==> src/rtl/pipeline_debug_sequencer.sv <==
// rtl/pipeline_debug_sequencer.sv - host-driven run/step/halt control and PC/register dump for the MIPS pipeline
module pipeline_debug_sequencer #(
  parameter int NB_DATA = 32,
  parameter int NB_ADDR = 5,
  parameter int N_REGS  = 32
) (
  input  logic               i_clk,
  input  logic               i_reset,
  input  logic [7:0]         i_rx_data,
  input  logic               i_rx_valid,
  output logic [7:0]         o_tx_data,
  output logic               o_tx_valid,
  input  logic               i_tx_ready,
  input  logic [NB_DATA-1:0] i_pc,
  input  logic               i_halt_detected,
  output logic [NB_ADDR-1:0] o_reg_rd_addr,
  input  logic [NB_DATA-1:0] i_reg_rd_data,
  output logic               o_pipeline_enable,
  output logic               o_program_done,
  output logic               o_busy
);
  localparam int NB_BYTES = NB_DATA / 8;
  localparam int NB_BCNT  = (NB_BYTES > 1) ? $clog2(NB_BYTES) : 1;
  localparam int NB_WORD  = $clog2(N_REGS + 1);

  localparam logic [7:0] CMD_RUN  = 8'h72;
  localparam logic [7:0] CMD_STEP = 8'h73;
  localparam logic [7:0] CMD_HALT = 8'h68;
  localparam logic [7:0] CMD_DUMP = 8'h64;

  typedef enum logic [2:0] {
    ST_IDLE,
    ST_RUN,
    ST_STEP,
    ST_DUMP_REQ,
    ST_DUMP_LATCH,
    ST_DUMP_SEND
  } state_t;

  state_t             r_state, w_state_nxt;
  logic               r_done, w_done_nxt;
  logic [NB_DATA-1:0] r_shift, w_shift_nxt;
  logic [NB_WORD-1:0] r_word, w_word_nxt;
  logic [NB_BCNT-1:0] r_bcnt, w_bcnt_nxt;
  logic [NB_WORD-1:0] w_word_m1;
  logic               w_cmd_run, w_cmd_step, w_cmd_halt, w_cmd_dump;
  logic               w_tx_fire, w_last_byte, w_last_word;

  assign w_cmd_run  = i_rx_valid && (i_rx_data == CMD_RUN);
  assign w_cmd_step = i_rx_valid && (i_rx_data == CMD_STEP);
  assign w_cmd_halt = i_rx_valid && (i_rx_data == CMD_HALT);
  assign w_cmd_dump = i_rx_valid && (i_rx_data == CMD_DUMP);

  assign w_tx_fire   = (r_state == ST_DUMP_SEND) && i_tx_ready;
  assign w_last_byte = (r_bcnt == NB_BCNT'(NB_BYTES - 1));
  assign w_last_word = (r_word == NB_WORD'(N_REGS));
  // Word 0 is the PC, so word w carries register w-1.
  assign w_word_m1   = r_word - NB_WORD'(1);

  always_ff @(posedge i_clk or negedge i_reset) begin
    if (!i_reset) begin
      r_state <= ST_IDLE;
      r_done  <= 1'b0;
      r_shift <= '0;
      r_word  <= '0;
      r_bcnt  <= '0;
    end else begin
      r_state <= w_state_nxt;
      r_done  <= w_done_nxt;
      r_shift <= w_shift_nxt;
      r_word  <= w_word_nxt;
      r_bcnt  <= w_bcnt_nxt;
    end
  end

  always_comb begin
    w_state_nxt = r_state;
    w_done_nxt  = r_done;
    w_shift_nxt = r_shift;
    w_word_nxt  = r_word;
    w_bcnt_nxt  = r_bcnt;
    case (r_state)
      ST_IDLE: begin
        if (w_cmd_run && !r_done) begin
          w_state_nxt = ST_RUN;
        end else if (w_cmd_step && !r_done) begin
          w_state_nxt = ST_STEP;
        end else if (w_cmd_dump) begin
          w_shift_nxt = i_pc;
          w_word_nxt  = '0;
          w_bcnt_nxt  = '0;
          w_state_nxt = ST_DUMP_SEND;
        end
      end
      ST_RUN: begin
        if (i_halt_detected) begin
          w_done_nxt  = 1'b1;
          w_state_nxt = ST_IDLE;
        end else if (w_cmd_halt) begin
          w_state_nxt = ST_IDLE;
        end
      end
      ST_STEP: begin
        if (i_halt_detected) begin
          w_done_nxt = 1'b1;
        end
        w_state_nxt = ST_IDLE;
      end
      ST_DUMP_REQ: begin
        w_state_nxt = ST_DUMP_LATCH;
      end
      ST_DUMP_LATCH: begin
        w_shift_nxt = i_reg_rd_data;
        w_state_nxt = ST_DUMP_SEND;
      end
      ST_DUMP_SEND: begin
        if (w_tx_fire) begin
          w_shift_nxt = {r_shift[NB_DATA-9:0], 8'h00};
          if (w_last_byte) begin
            w_bcnt_nxt = '0;
            if (w_last_word) begin
              w_state_nxt = ST_IDLE;
            end else begin
              w_word_nxt  = r_word + NB_WORD'(1);
              w_state_nxt = ST_DUMP_REQ;
            end
          end else begin
            w_bcnt_nxt = r_bcnt + NB_BCNT'(1);
          end
        end
      end
      default: begin
        w_state_nxt = ST_IDLE;
      end
    endcase
  end

  assign o_pipeline_enable = (r_state == ST_RUN) || (r_state == ST_STEP);
  assign o_busy            = (r_state == ST_DUMP_REQ) || (r_state == ST_DUMP_LATCH) ||
                             (r_state == ST_DUMP_SEND);
  assign o_tx_valid        = (r_state == ST_DUMP_SEND);
  assign o_tx_data         = r_shift[NB_DATA-1 -: 8];
  assign o_reg_rd_addr     = (r_state == ST_DUMP_REQ) ? NB_ADDR'(w_word_m1) : '0;
  assign o_program_done    = r_done;

endmodule
==> config.mk <==
export PLATFORM = asap7
export DESIGN_NAME = pipeline_debug_sequencer
export DESIGN_NICKNAME = d
export VERILOG_FILES = /design/src/rtl/pipeline_debug_sequencer.sv
export SDC_FILE = /design/constraint.sdc
export NUM_CORES = 1
export LEC_CHECK = 0
export BUFFER_PORTS_ARGS = -buffer_cell BUFx2_ASAP7_75t_R
export CAP_MARGIN = 20
export CORE_MARGIN = 1.2
export CORE_UTILIZATION = 58
export CORNER = BC
export CTS_CLUSTER_DIAMETER = 20
export DETAILED_ROUTE_END_ITERATION = 10
export HOLD_SLACK_MARGIN = 10.0
export PLACE_DENSITY = 0.91
export SLEW_MARGIN = 15
export SYNTH_ARGS = -nofsm -noshare
export SYNTH_HDL_FRONTEND = slang
export SYNTH_SLANG_ARGS = --single-unit
==> constraint.sdc <==
# times in ps, capacitances in fF
create_clock -name i_clk -period 530 [get_ports i_clk]
set_input_delay 26.5 -clock i_clk [delete_from_list [all_inputs] [get_ports i_clk]]
set_output_delay 26.5 -clock i_clk [all_outputs]
set_load 2 [all_outputs]
==> results.md, run 1 <==
* Residual DRC at 0
* Area growth, synth to finish at 22.4%
* Arrival time worst endpoint at 311 ps
* Max Transition Viols Final at 0
* WL M2 at 304 µm
* # nets final at 548
* CTS tree: built
* Leak Pwr at 28.3 nW
* Post-Synthesis Cells at 344
* DR iter-0 viols at 78
* Synthesized flop and latch total at 44
* Via count at 3609
* Clk buf depth at 2
* Power per cell area at 16300 nW/µm²
* DR WL M4 at 123 µm
* Unrepaired setup endpoints after global routing: no
* Worst-Skew Late Latency at 41 ps
* Largest net degree at the start of global routing at 58
* Global-route wire length before repair at 1.54 mm
* RR Endpoint: r_shift[1]
* Total CTS buffers at 5
* CP max stage delay at 80 ps
* DR vias/cell at 6.76
* I/O Buffers at 93
* Max cap viols at 0
* Syn_area_per_cell at 0.130 µm²
* Crit path capture type: register
* Post-synth cell types at 31
* Routed Antenna Nets at 0
* Layout Utilization at 0.750
* CTS Root Cell: BUFx2
* Hold Path Class: input pin to register
* IO Pins at 94
* DR pass1 iterations at 4
* Die Span Y at 11.2 µm
* Status: finished clean
* CP Launch Type: register
* CTS resizes at 0
* Worst Setup EP: r_shift[1]
* Async set-reset flop share out of synthesis at 1.00
* Gr usage total at 0.0945
* Period minus WS final at 283 ps
* Worst setup path startpoint: r_state[0]
* CP required at 558 ps
* Std cell rows at 31
* Final instance area at 54.6 µm²
* Placed cell area at 52.3 µm²
* CP top delay family: simple AND/OR/NAND/NOR gates
* CP bufs+invs at 0
* FF-to-FF setup slack at 247 ps
* Clock input transition at the sequential cells of the worst setup and hold paths at 30 ps
* Final Cycle Share at 0.535
* Die Wd at 11.2 µm
* Final Wtd Congestion at 0.546
* Layout Skew at 3.87 ps
* Diode count at 0
* Share of layout cells above drive strength 1 at 0.434
* Yosys warning count at 1
* Final HPWL DP at 715 µm
* Final setup fails at 0
* Post-synth top flop: DFFASRHQNx1
* Yosys top cell area share at 0.374
* Grt total ovfl at 0
* Setup TNS at 0 ps
* Reg2reg start: r_state[0]
* Worst slew margin relative to its limit at 0.457
* Seq/Total Area, Yosys at 0.374
* Fmax at 3530 MHz
* Crit-path max FO at 33
* Tightest Pin Transition at 174 ps
* Core area at 72.8 µm²
* R2r worst-path depth at 4
* Fin. Hold Viols at 0
* Critical-path top delay cell: DFFASRHQNx1
* WL M3 at 465 µm
* Area contributors post-synth: DFFASRHQNx1 37%, OA211x2 13%, AOI21x1 7.1%, NAND2x1 5.7%, NOR2x1 5.7%
* H-tree depth at 2
* Maximum vdd drop at 0.00657 V
* Cell count along the critical path at 4
* Drt wl/cell at 1.79 µm
* Critical path class: register to register
* CP Cell Sequence: OR2x2, AO32x2, NAND2x2, OA21x2
* Initial core utilization at 0.613
* Vias in the first global route at 3500
* Mapped cell area at 44.6 µm²
* WL final at 957 µm
* Clock sinks at 44
* Die ar. at 125 µm²
* Area leader, netlist: DFFASRHQNx1
## layout make-up
class	instances	area (µm²)
clock inverters	1	0.102
multi-input cells	229	23.4
flip-flops and latches	44	16.7
tie cells	44	1.92
well taps	62	1.81
clock buffers	7	0.831
fillers	367	18.2
inverters	34	1.56
repair buffers	113	8.27
## state kept, by name (all words and copies together) (netlist names)
signal          count
o_program_done      1
r_bcnt              2
r_shift            32
r_state             3
r_word              6
## synth_stat cells, types with 2 or more instances
cell / count
AOI21x1: 27
OR4x1: 4
AND5x1: 2
DFFASRHQNx1: 44
NAND2x1: 29
AO21x1: 24
OA211x2: 48
INVx1: 32
OR2x2: 5
AND3x1: 12
BUFx6f: 3
OAI22x1: 2
BUFx3: 5
NOR2x1: 29
AND2x2: 10
BUFx2: 28
AND4x1: 6
OR3x1: 2
OA21x2: 15
OAI21x1: 6
## worst register-to-register path, delay by kind of cell (launching register included)
kind / cells / stage delay, ps
compound gates: 2 / 90
flops: 1 / 80
simple gates: 2 / 100
## where the power goes
group	internal [mW]	switching [mW]	leakage (nW)
Clock	0.0402	0.0433	0.756
Combinational	0.260	0.273	22.3
Sequential	0.213	0.0607	5.27
Total	0.513	0.377	28.3
## per-stage QoR
step / total power [mW] / hold slack [ps] / setup slack [ps] / cells
final: 0.890 / 11.4 / 247 / 534
after global routing: 0.920 / 10.0 / 236 / 534
after CTS: 0.886 / 10.2 / 248 / 526
after detailed placement: 0.805 / 38.6 / 254 / 508
after global placement: 0.793 / 38.2 / 257 / 508
after floorplan: 0.765 / 9.60 / 343 / 387
## placed cells by master, fill, tap and decap left out, drive strengths merged, types with 4 or more instances in the layout
| master | n |
|---|---|
| BUF | 120 |
| OR2 | 5 |
| OA21 | 15 |
| OA211 | 48 |
| OR4 | 4 |
| INV | 35 |
| NAND2 | 30 |
| AND4 | 6 |
| AO21 | 24 |
| AND2 | 10 |
| AND3 | 12 |
| AOI21 | 27 |
| OAI21 | 6 |
| NOR2 | 29 |
| TIEHI | 44 |
| DFFASRHQN | 44 |
## cell families (layout without fill, tap and decap cells)
logic type | after synthesis | after routing | synth area share
compound gates | 124 | 124 | 0.305
xor+xnor | 2 | 2 | 0.00719
buf+inv | 70 | 155 | 0.100
flops | 44 | 44 | 0.374
other cells | 1 | 44 | 0.000981
simple gates | 103 | 103 | 0.212
## metal layers
layer / vias to the layer above / GRT usage / part of all wire
M3: 279 / 0.190 / 0.49
M1: 1393 / - / -
M5: 0 / 0.0448 / 0.067
M2: 1887 / 0.193 / 0.32
M4: 50 / 0.0355 / 0.13
M7: - / 0 / 0
M6: 0 / 0 / 0
## worst min-delay path by stage
stage               cells past startpoint        start  slack [ps]             end
floorplan                               0      i_reset          10  o_program_done
global placement                        1   r_shift[8]          38      r_shift[8]
detailed placement                      1  r_shift[15]          39     r_shift[15]
CTS                                     3      i_pc[0]          10      r_shift[0]
global route                            3      i_pc[0]          10      r_shift[0]
finish                                  3      i_pc[0]          11      r_shift[0]
## what timing repair did
| item | CTS | global route |
|---|---|---|
| setup buffers | 0 | 0 |
| hold buffers | 10 | 8 |
| endpoints found under the setup margin | 0 | 0 |
| hold endpoints to repair | 9 | 8 |
No activity file was read; power rests on OpenSTA's default activity.
==> run 2: changes to the inputs <==
--- a/config.mk
+++ b/config.mk
@@ -8,12 +8,12 @@
 export BUFFER_PORTS_ARGS = -buffer_cell BUFx2_ASAP7_75t_R
 export CAP_MARGIN = 20
 export CORE_MARGIN = 1.2
-export CORE_UTILIZATION = 58
+export CORE_UTILIZATION = 49
 export CORNER = BC
 export CTS_CLUSTER_DIAMETER = 20
 export DETAILED_ROUTE_END_ITERATION = 10
 export HOLD_SLACK_MARGIN = 10.0
-export PLACE_DENSITY = 0.91
+export PLACE_DENSITY = 0.83
 export SLEW_MARGIN = 15
 export SYNTH_ARGS = -nofsm -noshare
 export SYNTH_HDL_FRONTEND = slang
==> constraint.sdc (replaced) <==
# times in ps, capacitances in fF
create_clock -name i_clk -period 245 [get_ports i_clk]
set_input_delay 12.25 -clock i_clk [delete_from_list [all_inputs] [get_ports i_clk]]
set_output_delay 12.25 -clock i_clk [all_outputs]
set_load 2 [all_outputs]
==> results.md, run 2 (synthesized netlist as in run 1, its figures left out) <==
* CP required at 233 ps (-325 ps)
* Max reg flops at 32 (unchanged)
* CP Cell Sequence: AND3x1, AND2x2, XNOR2x2, AND2x2, BUFx2
* I/O Buffers at 93 (unchanged)
* Status: finished clean
* DR vias/cell at 6.49 (-4.0%)
* Register area at 16.7 µm² (unchanged)
* H-tree depth at 2 (unchanged)
* Multi-input combinational cell area at 23.4 µm² (unchanged)
* Worst Setup EP: o_reg_rd_addr[4]
* Arrival time worst endpoint at 209 ps (-102 ps)
* Gr usage total at 0.0881 (-0.00648)
* Hold Path Class: input pin to asynchronous set/reset pin
* Routed Antenna Nets at 0 (unchanged)
* Crit-path max FO at 7 (-79%)
* Area growth, synth to finish at 35.6%
* Sw frac at 0.424 (+0.000698)
* FF-to-FF setup slack at 26 ps (-221 ps)
* Core area at 86.8 µm² (+19%)
* Final worst slack at 23.6 ps (-223 ps)
* Commonest non-fill, non-tap cell in the layout: BUFx2
* Clock Power Share at 0.077 (-0.017)
* Max Transition Viols Final at 0 (unchanged)
* Critical-path top delay cell: DFFASRHQNx1
* Clock sinks at 44 (unchanged)
* Fillcell total at 426 (+16%)
* Die Span Y at 11.9 µm (+6.9%)
* Layout Skew at 3.59 ps (-0.284 ps)
* # nets final at 625 (+14%)
* Unrepaired setup endpoints after global routing: no
* Tightest Pin Transition at 95.6 ps (-78.2 ps)
* Total CTS buffers at 5 (unchanged)
* Reg2reg start: r_state[2]
* CP top delay family: flip-flops
* Setup TNS at 0 ps (unchanged)
* CP bufs+invs at 1 (+1)
* Internal power at 1.14 mW (+120%)
* Crit path capture type: output port
* Grt total ovfl at 0 (unchanged)
* Initial core utilization at 0.514 (-0.0988)
* CP max stage delay at 66 ps (-14 ps)
* Largest net degree at the start of global routing at 46 (-21%)
* Worst-Skew Late Latency at 41 ps (about the same)
* RR Endpoint: r_shift[29]
* WL final at 1.05 mm (+9.4%)
* Final Wtd Congestion at 0.527 (-3.4%)
* Global-route wire length before repair at 1.65 mm (+7.2%)
* Most used cell, CP: AND2x2
* Final setup fails at 0 (unchanged)
* Die Wd at 11.9 µm (+6.9%)
* Flop pwr share at 0.293 (-0.014)
* Final HPWL DP at 713 µm (-0.20%)
* Diode count at 0 (unchanged)
* Clk buf depth at 2 (unchanged)
* Share of layout cells above drive strength 1 at 0.514 (+0.0793)
* CP Launch Type: register
* Power per cell area at 32700 nW/µm² (+100%)
* Fin. Hold Viols at 0 (unchanged)
* Final Cycle Share at 0.904
* Clock input transition at the sequential cells of the worst setup and hold paths at 29 ps (about the same)
* Worst slew margin relative to its limit at 0.701 (+0.244)
* Most frequent cells in the layout: 186 x BUFx2, 48 x OA211x2, 44 x DFFASRHQNx1, 44 x TIEHIx1, 32 x INVx1
* Maximum vdd drop at 0.0130 V (+98%)
* Fmax at 4520 MHz
* Placed insts at 521 (+2.6%)
* Via count at 4005 (+11%)
* CTS Root Cell: BUFx2
* Period minus WS final at 221 ps
* Top Registers: r_shift: 32 flops, r_word: 6 flops, r_state: 3 flops
* Comb power frac at 0.629 (+0.030)
* CTS tree: built
* IO Pins at 94 (unchanged)
* Residual DRC at 0 (unchanged)
* Worst setup path startpoint: r_word[2]
* Critical path class: register to output port
* Std cell rows at 34 (+9.7%)
* Die ar. at 143 µm² (+14%)
* Vias in the first global route at 3760 (+7.4%)
* Non-Filler Instances at 617 (+16%)
* DR pass1 iterations at 4 (unchanged)
* Place WS at 40.9 ps (-213 ps)
* Max cap viols at 0 (unchanged)
* DR iter-0 viols at 113 (+45%)
* R2r worst-path depth at 7 (+3)
* Drt wl/cell at 1.70 µm (-5.3%)
* Leak Pwr at 31.9 nW (+13%)
* Biggest register: r_shift
* Net Sw Power at 0.839 mW (+120%)
* Cell count along the critical path at 5 (+1)
==> run 2: cell count changes in the layout (fill, tap and decap cells not counted) <==
cell / before / now
BUFx12: 2 / 1
BUFx2: 116 / 186
BUFx3: 2 / 6
BUFx6f: 0 / 3
INVx3: 0 / 1
INVx4: 0 / 1
INVx5: 2 / 1
==> run 2: worst min path at each step <==
stage                                 to  slack (ps)  cells past startpoint
after floorplan           o_program_done          -5                      0
after detailed placement  o_program_done          29                      2
after CTS                    r_shift[28]          10                      5
after global placement    o_program_done          29                      2
final                        r_shift[16]          11                      4
after global routing          r_shift[9]          10                      5
==> run 2: metrics by stage <==
stage               utilization  hold slack [ps]  area [µm²]  total power, mW
floorplan                     -            -4.65        46.5             1.66
finish                    0.697             10.7        60.4             1.98
global placement          0.614             29.3        53.3             1.74
detailed placement        0.614             29.2        53.3             1.76
global route              0.697             10.1        60.4             2.05
CTS                       0.690             10.2        59.9             1.96
==> run 2: cell type report <==
type | instances | share of cell area
clock buffers | 6 | 0.00989
repair buffers | 190 | 0.234
well taps | 68 | 0.0328
flip-flops and latches | 44 | 0.276
multi-input cells | 229 | 0.387
clock inverters | 2 | 0.00265
inverters | 34 | 0.0258
tie cells | 44 | 0.0318
==> run 2: timing repair <==
| action | 4_1_cts | 5_1_grt |
|---|---|---|
| hold buffers | 80 | 8 |
| endpoints found under the setup margin | 0 | 0 |
| setup buffers | 0 | 0 |
| hold endpoints to repair | 84 | 8 |
| resized for setup | 0 | 0 |
==> run 2: worst reg2reg max path: cells and delay by family, from the launching register on <==
kind	cells	stage delay [ps]
AO/OA/AOI/OAI	3	65
flip-flops	1	62
buffers and inverters	3	52
AND/OR/NAND/NOR	1	28
==> run 2: power groups by stage <==
stage / combinational (mW) / clock [mW] / sequential (mW)
finish: 1.24 / 0.153 / 0.580
global route: 1.30 / 0.161 / 0.588
CTS: 1.23 / 0.153 / 0.578
detailed placement: 1.17 / 0 / 0.588
global placement: 1.16 / 0 / 0.586
floorplan: 1.10 / 0 / 0.553
==> run 2: per-layer routing <==
metal / GRT usage / vias to the layer above / wire (µm)
M7: 0 / - / 0
M1: - / 1547 / -
M4: 0.0306 / 49 / 125
M5: 0.0331 / 0 / 61
M3: 0.181 / 280 / 532
M2: 0.185 / 2129 / 327
M6: 0 / 0 / 0
